$ cat src/rtl/mult18_share_arb.sv
// mult18_share_arb: round-robin arbiter that shares one iterative 18x18
// multiplier (start/done handshake, 36-bit product) between NUM_REQ clients.
// Requests are serialised IDLE -> ISSUE -> WAIT -> RESP; every output is a flop.
// Optional build macro: MULT_ARB_TIMEOUT_EN aborts WAIT after TIMEOUT_CYC cycles
// without mult_done and returns resp_p=0 with resp_err=1.
module mult18_share_arb #(
  parameter int unsigned NUM_REQ     = 4,
  parameter int unsigned IDW         = $clog2(NUM_REQ),
  parameter int unsigned TIMEOUT_CYC = 64
) (
  input  logic                  clk,
  input  logic                  rst,
  input  logic [NUM_REQ-1:0]    req_valid,
  input  logic [NUM_REQ*18-1:0] req_a,
  input  logic [NUM_REQ*18-1:0] req_b,
  output logic [NUM_REQ-1:0]    req_ready,
  output logic [NUM_REQ-1:0]    resp_valid,
  output logic [35:0]           resp_p,
  output logic                  resp_err,
  output logic                  busy,
  output logic                  mult_start,
  output logic [17:0]           mult_a,
  output logic [17:0]           mult_b,
  input  logic [35:0]           mult_p,
  input  logic                  mult_done
);

  // Elaboration-time guard on the supported parameter range.
  if (NUM_REQ < 2 || NUM_REQ > 8 || IDW != $clog2(NUM_REQ) || TIMEOUT_CYC < 1) begin : g_bad_cfg
    $error("mult18_share_arb: unsupported parameter set");
  end

  typedef enum logic [1:0] {
    S_IDLE,
    S_ISSUE,
    S_WAIT,
    S_RESP
  } state_t;

  state_t         state;
  logic [IDW-1:0] rr_ptr;
  logic [IDW-1:0] grant;
  logic [IDW-1:0] pick;
  logic           any_req;
  logic [IDW-1:0] next_ptr;

`ifdef MULT_ARB_TIMEOUT_EN
  localparam int unsigned CNT_W = $clog2(TIMEOUT_CYC + 1);
  logic [CNT_W-1:0] wait_cnt;
`endif

  // Index rr_ptr+off, wrapped into 0..NUM_REQ-1 (NUM_REQ need not be a power of two).
  function automatic logic [IDW-1:0] wrap_add(input logic [IDW-1:0] base, input int unsigned off);
    int unsigned s;
    s = 32'(base) + off;
    if (s >= NUM_REQ) s = s - NUM_REQ;
    return IDW'(s);
  endfunction

  // Round-robin pick: first asserted requester at or above rr_ptr, wrapping.
  always_comb begin
    pick    = '0;
    any_req = 1'b0;
    for (int unsigned off = 0; off < NUM_REQ; off++) begin
      if (!any_req && req_valid[wrap_add(rr_ptr, off)]) begin
        pick    = wrap_add(rr_ptr, off);
        any_req = 1'b1;
      end
    end
  end

  // Pointer advances past the requester just served.
  always_comb begin
    next_ptr = (grant == IDW'(NUM_REQ - 1)) ? '0 : grant + IDW'(1);
  end

  // Sequencer: pulses are cleared every cycle and set only on the relevant transition.
  always_ff @(posedge clk or posedge rst) begin
    if (rst) begin
      state      <= S_IDLE;
      rr_ptr     <= '0;
      grant      <= '0;
      req_ready  <= '0;
      resp_valid <= '0;
      resp_p     <= '0;
      resp_err   <= 1'b0;
      busy       <= 1'b0;
      mult_start <= 1'b0;
      mult_a     <= '0;
      mult_b     <= '0;
`ifdef MULT_ARB_TIMEOUT_EN
      wait_cnt   <= '0;
`endif
    end else begin
      req_ready  <= '0;
      resp_valid <= '0;
      resp_err   <= 1'b0;
      mult_start <= 1'b0;
      case (state)
        S_IDLE: begin
          if (any_req) begin
            grant           <= pick;
            mult_a          <= req_a[18*pick +: 18];
            mult_b          <= req_b[18*pick +: 18];
            req_ready[pick] <= 1'b1;
            busy            <= 1'b1;
            state           <= S_ISSUE;
          end
        end
        S_ISSUE: begin
          mult_start <= 1'b1;
`ifdef MULT_ARB_TIMEOUT_EN
          wait_cnt   <= '0;
`endif
          state      <= S_WAIT;
        end
        S_WAIT: begin
          if (mult_done) begin
            resp_p            <= mult_p;
            resp_valid[grant] <= 1'b1;
            state             <= S_RESP;
          end
`ifdef MULT_ARB_TIMEOUT_EN
          else if (wait_cnt == CNT_W'(TIMEOUT_CYC - 1)) begin
            resp_p            <= '0;
            resp_err          <= 1'b1;
            resp_valid[grant] <= 1'b1;
            state             <= S_RESP;
          end else begin
            wait_cnt <= wait_cnt + CNT_W'(1);
          end
`endif
        end
        S_RESP: begin
          rr_ptr <= next_ptr;
          busy   <= 1'b0;
          state  <= S_IDLE;
        end
        default: begin
          busy  <= 1'b0;
          state <= S_IDLE;
        end
      endcase
    end
  end

endmodule
$ cat config.mk
export PLATFORM = asap7
export DESIGN_NAME = mult18_share_arb
export DESIGN_NICKNAME = d
export VERILOG_FILES = /design/src/rtl/mult18_share_arb.sv
export SDC_FILE = /design/constraint.sdc
export NUM_CORES = 1
export LEC_CHECK = 0
export BUFFER_PORTS_ARGS = -buffer_cell BUFx2_ASAP7_75t_R
export CORE_ASPECT_RATIO = 1.75
export CORE_UTILIZATION = 38
export CORNER = WC
export CTS_CLUSTER_SIZE = 10
export DETAILED_ROUTE_END_ITERATION = 16
export GPL_TIMING_DRIVEN = 0
export PLACE_DENSITY = 0.67
export SYNTH_ARGS = -nofsm -noshare
export SYNTH_HDL_FRONTEND = slang
export SYNTH_SLANG_ARGS = --single-unit
$ cat constraint.sdc
# times in ps, capacitances in fF
create_clock -name clk -period 516 [get_ports clk]
set_input_delay 103.2 -clock clk [delete_from_list [all_inputs] [get_ports clk]]
set_output_delay 103.2 -clock clk [all_outputs]
set_load 2 [all_outputs]
==> impl_metrics.ini, run 1 <==
[route]
ant_nets = 0
firstDrtPassIters = 4
drtIter0Drc = 144
dr_wl_m4_um = 258
wl_per_cell_um = 2.10
drt-total-wl_um = 2470
post-route-drc-count = 0
m2_length_um = 781
vias_per_cell = 6.34
vias = 7441
m3_length_um = 1230

[yosys]
syn_inst = 650
synth.distinct_cells = 27
synth_common_cells = 144 x OA211x2, 92 x INVx1, 88 x DFFASRHQNx1
synth_top_cells_by_area = DFFASRHQNx1 39%, OA211x2 20%, BUFx6f 5.1%, INVx1 4.7%, OA21x2 4.5%
synth_area_leader_cell = DFFASRHQNx1
avgSynthCellArea_um2 = 0.132
synthArstFlopShare_pct = 100
yosys_warnings = 1
ys_seq_area_share_pct = 39.0
synth_flop_cell = DFFASRHQNx1
synth.top_cell.area_share_pct = 39.0
synth_most_common_cell = OA211x2
synth_seq_cells = 88
syn_area_um2 = 85.6

[power]
p_comb_share_pct = 64.9
p_int_mw = 0.744
leakage_nw = 1170
finalPower_mw = 1.17
power.density_nw_per_um2 = 10100
pwr-share-seq_pct = 26.7
switching_share_pct = 36.5
ir_drop_mv = 4.87
pwr-share-clk_pct = 8.4
p_sw_mw = 0.428

[clock_tree]
cts_max_path_buffers = 2
cts_buffers = 9
cts_setup_buffers = 0
path_clk_slew_ps = 44
post_cts_resized = 0
worstSkewPairLatency_ps = 98
root_buffer = BUFx4
cts_tree = done
cts.hold.buffers_added = 0
h-tree-depth = 3
clkSinkCount = 88

[global_routing]
grtUsageTotal_pct = 10.2
grt_pass1_vias = 7150
grt_pass1_wl_um = 3690
grt_max_degree = 41
overflow = 0

[floorplanning]
initial_core_util_pct = 38.5
io_pins = 270
core_um2 = 222
rows = 73
dieWidth_um = 13.3
die_area_um2 = 292
die_h_um = 21.9

[finish]
final_nets = 1209
layout-drive-gt1-share_pct = 60.1
areaGrowthSynthToFinish_pct = 35.5
num_antenna_cells = 0

[sta]
min_period_ps = 504
fin_worst_skew_ps = 6.68
setup_violations = 0
timing.fmax_mhz = 1980
rsz0062_at_grt = yes
maxSlewHeadroom_pct = 55.8
worst_hold_slack_ps = 13.5
tightest_slew_ps = 142
finalHoldViolations = 0
min_period_over_period_pct = 97.7
maxSlewViolCount = 0

[critical_path]
crit_type = reg2reg
slowest_delay_ps = 101
path_common_cell = BUFx6f
cp_max_fo = 10
crit_required_ps = 587
end_kind = flop
critical_path_buf_inv_count = 4
crit_chain = BUFx6f, AND3x1, AO221x1, AO21x1, BUFx6f, NAND2x2, BUFx2, OA211x2, BUFx6f
slowest_stage = DFFASRHQNx1
cp-start-kind = flop
arrival_ps = 575
path_delay_family = buffers and inverters

[placed_design]
numPortBuffers = 268
place.detailed.hpwl_um = 2000
finalWeightedCongestion = 0.560

[run_status]
status = complete, no violations

[min_path]
worstHoldPathType = in2async

[job]
max-cap-violations = 0
power by group through the flow:
stage	sequential, mW	combinational (mW)	clock, mW
3_3_place_gp	0.319	0.756	0
5_1_grt	0.317	0.798	0.106
3_5_place_dp	0.318	0.761	0
6_report	0.313	0.762	0.0983
4_1_cts	0.314	0.763	0.101
2_1_floorplan	0.314	0.600	0
layout make-up:
class	instances	area [um2]
Sequential cell	88	33.4
Buffer	100	9.90
Fill cell	1287	106
Timing Repair Buffer	274	20.5
Tap cell	146	4.26
Clock inverter	5	0.467
Tie cell	89	3.89
Clock buffer	11	1.30
Multi-Input combinational cell	367	38.2
Inverter	93	4.14
path summary, 6_finish.rpt:
path	slack, ps	endpoint	startpoint	cells past startpoint
worst max-delay path	12	mult_b[1]$_DFFE_PP0P_	rr_ptr[0]$_DFFE_PP0P_	9
worst min-delay path	13	resp_p[23]$_DFFE_PP0P_	rst	2
worst max register to register	12	mult_b[1]$_DFFE_PP0P_	rr_ptr[0]$_DFFE_PP0P_	9
worst min register to register	102	resp_p[1]$_DFFE_PP0P_	resp_p[1]$_DFFE_PP0P_	2
max in group asynchronous	346	resp_p[2]$_DFFE_PP0P_	rst	4
min in group clk	55	resp_p[23]$_DFFE_PP0P_	mult_p[23]	3
placed cells by master, fill, tap and decap left out, types with 31 or more instances in the layout:
| cell | instances |
|---|---|
| OR2x2 | 37 |
| DFFASRHQNx1 | 88 |
| INVx1 | 91 |
| OR4x1 | 36 |
| OA211x2 | 144 |
| AO21x1 | 41 |
| TIEHIx1 | 88 |
| OA21x2 | 38 |
| BUFx6f | 31 |
| BUFx2 | 320 |
| NAND2x1 | 40 |
through the flow:
stage	util (%)	area (um2)	cells	setup WS [ps]	setup TNS [ps]
final	52.2	116	1173	12.1	0
after global routing	52.2	116	1173	-5.35	-74.8
after CTS	52.0	116	1169	3.37	0
after detailed placement	51.2	114	1153	-17.5	-344
after global placement	50.9	113	1151	-158	-13597
after floorplan	-	89.4	737	3.70	0
metal layers:
| layer | track usage (%) | vias up | part of all wire [%] |
|---|---|---|---|
| M1 | - | 2883 | - |
| M2 | 18.1 | 3890 | 32 |
| M3 | 21.4 | 520 | 50 |
| M4 | 4.90 | 148 | 10 |
| M5 | 5.44 | 0 | 7.8 |
| M6 | 0 | 0 | 0 |
| M7 | 0 | - | 0 |
state kept, by name, summed over array words and instances (netlist names):
signal and count:
state 2, mult_start 1, mult_b 18, mult_a 18, resp_p 36, busy 1
resp_valid 4, req_ready 4, rr_ptr 2, grant 2
kinds of logic (layout without fill, tap and decap cells):
group / after synthesis / after routing / synth area share [%]
buffers and inverters: 193 / 483 / 16.3
AOI/OAI and AO/OA: 232 / 232 / 29.9
DFF: 88 / 88 / 39.0
xor gates and xnor gates: 2 / 2 / 0.375
other: 2 / 89 / 0.102
and+or+nand+nor: 133 / 133 / 14.4
Power figures use the tool's default switching activity.
==> run 2, diff against run 1 <==
- GPL_TIMING_DRIVEN: 0 -> not set
==> run 2 against run 1 <==
Compared with the run above: die area is the same; design area shrank 6.9%; global-route usage shrank 0.57 points; critical path type unchanged; largest power group unchanged.
==> impl_metrics.ini, run 2 (synthesis gave the netlist of run 1 again) <==
[run_status]
status = complete, no violations

[finish]
regMostFlops = resp_p
layout-drive-gt1-share_pct = 57.1
top_regs = resp_p (36), mult_a (18), mult_b (18)
largest_register_ffs = 36
num_antenna_cells = 0
final_util_pct = 48.6
layout_common_cells = 280 x BUFx2, 144 x OA211x2, 91 x INVx1
areaGrowthSynthToFinish_pct = 26.2
final_common_cell = BUFx2
final_nets = 1130

[route]
ant_nets = 0
firstDrtPassIters = 5
drt-total-wl_um = 2340
post-route-drc-count = 0
vias_per_cell = 6.57
wl_per_cell_um = 2.14
vias = 7183
drtIter0Drc = 134

[clock_tree]
cts_tree = done
clkSinkCount = 88
worstSkewPairLatency_ps = 97
cts.hold.buffers_added = 0
path_clk_slew_ps = 42
cts_max_path_buffers = 2
cts_buffers = 9
root_buffer = BUFx4
post_cts_resized = 0
cts_setup_buffers = 0
h-tree-depth = 3

[global_routing]
grt_pass1_vias = 6877
overflow = 0
grt_pass1_wl_um = 3540
grtUsageTotal_pct = 9.61
grt_max_degree = 56

[sta]
rsz0062_at_grt = no
maxSlewViolCount = 0
min_period_over_period_pct = 95.3
setup_violations = 0
min_period_ps = 492
finalHoldViolations = 0
timing.fmax_mhz = 2030
tightest_slew_ps = 210
maxSlewHeadroom_pct = 34.4
fin_tns_setup_ps = 0
fin_worst_skew_ps = 8.02

[critical_path]
cp_max_fo = 20
r2r_cells = 6
crit_type = reg2reg
critical_path_buf_inv_count = 1
slowest_delay_ps = 140
cp-start-kind = flop
path_delay_family = compound AO/OA/AOI/OAI gates
arrival_ps = 582
crit_chain = AND3x1, AO221x1, AO21x2, BUFx2, OR4x1, OA211x2
slowest_stage = DFFASRHQNx1
timing.rr.end = mult_b[6]$_DFFE_PP0P_
worstReg2RegStart = rr_ptr[1]$_DFFE_PP0P_
r2r_slack_ps = 24
crit_required_ps = 606
end_kind = flop

[job]
max-cap-violations = 0

[floorplanning]
dieWidth_um = 13.3
rows = 73
die_area_um2 = 292
core_um2 = 222
die_h_um = 21.9
io_pins = 270
initial_core_util_pct = 38.5

[placed_design]
numPortBuffers = 268
finalWeightedCongestion = 0.550
place.detailed.hpwl_um = 1790

[power]
ir_drop_mv = 3.84
leakage_nw = 1040
power.density_nw_per_um2 = 9510

[min_path]
worstHoldPathType = in2async
## run 2: final cells by class
cell class                      instances  area, um2
Clock inverter                          3      0.248
Timing Repair Buffer                  295       22.3
Tie cell                               89       3.89
Multi-Input combinational cell        367       38.2
Tap cell                              146       4.26
Sequential cell                        88       33.4
Clock buffer                           13       1.60
Inverter                               93       4.14
Fill cell                            1284        114
## run 2: metrics by stage
step	setup WS [ps]	hold slack [ps]	instances	total power [mW]	cell area, um2
final	24.0	34.6	1094	1.03	108
after global routing	15.7	34.9	1094	1.07	108
after CTS	28.1	41.7	1094	1.03	108
after detailed placement	31.1	105	1078	0.933	106
after global placement	35.8	102	1078	0.931	106
after floorplan	3.70	103	737	0.914	89.4
## run 2: worst max-delay path by stage
stage | startpoint | end | slack, ps | cells after the start
after floorplan | rst | busy$_DFFE_PP0P_ | 4 | 1
after global placement | req_valid[0] | mult_b[14]$_DFFE_PP0P_ | 36 | 7
after detailed placement | req_valid[0] | mult_b[10]$_DFFE_PP0P_ | 31 | 7
after CTS | rr_ptr[1]$_DFFE_PP0P_ | mult_b[7]$_DFFE_PP0P_ | 28 | 6
after global routing | rr_ptr[1]$_DFFE_PP0P_ | mult_b[0]$_DFFE_PP0P_ | 16 | 6
final | rr_ptr[1]$_DFFE_PP0P_ | mult_b[6]$_DFFE_PP0P_ | 24 | 6
## run 2: routing by layer
| metal | part of all wire [%] | up-vias | routed length (um) | global-route usage, % |
|---|---|---|---|---|
| M6 | 0 | 0 | 0 | 0 |
| M2 | 33 | 3803 | 761 | 18.0 |
| M4 | 11 | 154 | 255 | 4.24 |
| M5 | 8.4 | 0 | 196 | 5.51 |
| M7 | 0 | - | 0 | 0 |
| M1 | - | 2725 | - | - |
| M3 | 48 | 501 | 1130 | 19.5 |
## run 2: report_power, final
part | internal [mW] | switching [mW]
logic | 0.312 | 0.294
clock network | 0.0472 | 0.0541
registers | 0.276 | 0.0440
==> run 3, diff against run 2 <==
- CORE_UTILIZATION: 38 -> 25
- PLACE_DENSITY: 0.67 -> 0.49
==> run 3 against run 2 <==
Compared with the run above: sequential power barely moved; sequential cell count unchanged; clock skew is 3.0 ps lower; critical path depth did not move; worst setup slack barely moved; routed wire length rose by 14%; register-to-register slack hardly changed; worst hold slack improved by 20 ps; design area grew 1.5%; first-iteration DRC count grew 21%; clock power up 20%; via count about the same; critical path type unchanged; largest cell class unchanged.
==> impl_metrics.ini, run 3 (synthesis gave the netlist of run 1 again) <==
[job]
max-cap-violations = 0

[floorplanning]
die_h_um = 26.5
dieWidth_um = 16.0
io_pins = 270
rows = 90
initial_core_util_pct = 25.3
core_um2 = 339
die_area_um2 = 423

[sta]
finalHoldViolations = 0
min_period_ps = 492
final.setup.worst_slack_ps = 24.0
fin_worst_skew_ps = 5.00
setup_violations = 0
fin_tns_setup_ps = 0
maxSlewHeadroom_pct = 40.3
tightest_slew_ps = 191
rsz0062_at_grt = no
worst_hold_slack_ps = 54.1
timing.fmax_mhz = 2030
min_period_over_period_pct = 95.3
maxSlewViolCount = 0

[clock_tree]
worstSkewPairLatency_ps = 79
cts_setup_buffers = 0
clkSinkCount = 88
path_clk_slew_ps = 26
cts_buffers = 9
root_buffer = BUFx8
cts.hold.buffers_added = 0
cts_tree = done
h-tree-depth = 3
cts_max_path_buffers = 2
post_cts_resized = 0

[placed_design]
place.detailed.hpwl_um = 2080
finalWeightedCongestion = 0.542
numPortBuffers = 268
place_ws_ps = 33.2

[finish]
multiInputGateArea_um2 = 38.2
top_regs = resp_p (36), mult_a (18), mult_b (18)
largest_register_ffs = 36
layout_common_cells = 281 x BUFx2, 144 x OA211x2, 91 x INVx1
regMostFlops = resp_p
seqCellArea_um2 = 33.4
final_common_cell = BUFx2
areaGrowthSynthToFinish_pct = 28.1
nFillCells = 1731
num_antenna_cells = 0
layout-drive-gt1-share_pct = 57.2
final_nets = 1132
final_util_pct = 32.4

[route]
wl_per_cell_um = 2.37
post-route-drc-count = 0
drtIter0Drc = 162
m3_length_um = 1280
drt-total-wl_um = 2670
firstDrtPassIters = 3
vias_per_cell = 6.35
m2_length_um = 1000
dr_wl_m4_um = 249
vias = 7180
ant_nets = 0

[power]
ir_drop_mv = 2.37
leakage_nw = 1050
power.density_nw_per_um2 = 9620

[critical_path]
crit_chain = OAI21x1, AO221x2, BUFx6f, OA211x2, OR4x1, OA211x2
cp-start-kind = flop
path_common_cell = OA211x2
end_kind = flop
critical_path_buf_inv_count = 1
slowest_stage = DFFASRHQNx1
slowest_delay_ps = 133
cp_max_fo = 52
arrival_ps = 566
crit_type = reg2reg
crit_required_ps = 590
path_delay_family = compound AO/OA/AOI/OAI gates

[run_status]
status = complete, no violations

[global_routing]
grt_pass1_vias = 6848
grtUsageTotal_pct = 7.60
grt_max_degree = 53
overflow = 0
grt_pass1_wl_um = 3960

[min_path]
worstHoldPathType = in2async
[run 3: where the power goes]
part	internal, mW	total [mW]	switching, mW	leakage, nW
logic	0.313	0.614	0.300	780
registers	0.277	0.321	0.0435	226
clock network	0.0657	0.121	0.0553	43.6
total	0.655	1.06	0.399	1050
[run 3: path summary, 6_finish.rpt]
path	startpoint	endpoint	slack, ps	cells past startpoint
max reg2reg	rr_ptr[1]$_DFFE_PP0P_	mult_b[11]$_DFFE_PP0P_	24	6
min in group clk	mult_p[27]	resp_p[27]$_DFFE_PP0P_	78	3
max	rr_ptr[1]$_DFFE_PP0P_	mult_b[11]$_DFFE_PP0P_	24	6
min	rst	resp_p[26]$_DFFE_PP0P_	54	2
min reg2reg	resp_p[1]$_DFFE_PP0P_	resp_p[1]$_DFFE_PP0P_	103	2
max in group asynchronous	rst	resp_p[2]$_DFFE_PP0P_	280	3
[run 3: metrics by stage]
stage               cells  area [um2]  total power, mW
finish               1130         110             1.06
global route         1130         110             1.10
CTS                  1130         110             1.07
detailed placement   1114         107            0.944
global placement     1114         107            0.944
floorplan             737        89.4            0.914
[run 3: cell type report]
| cell class | count | share of cell area, % |
|---|---|---|
| clock buffer | 14 | 2.05 |
| clock inverter | 2 | 0.133 |
| inverter | 93 | 3.78 |
| multi-input combinational | 367 | 34.9 |
| sequential | 88 | 30.4 |
| tap | 180 | 4.79 |
| tie | 89 | 3.55 |
| timing repair buffer | 297 | 20.4 |
[run 3: per-layer routing]
metal  share of wire, %  global-route usage, %
M7                    0                      0
M6                    0                      0
M5                  5.5                   3.29
M4                  9.3                   3.04
M3                   48                   15.1
M2                   37                   15.9
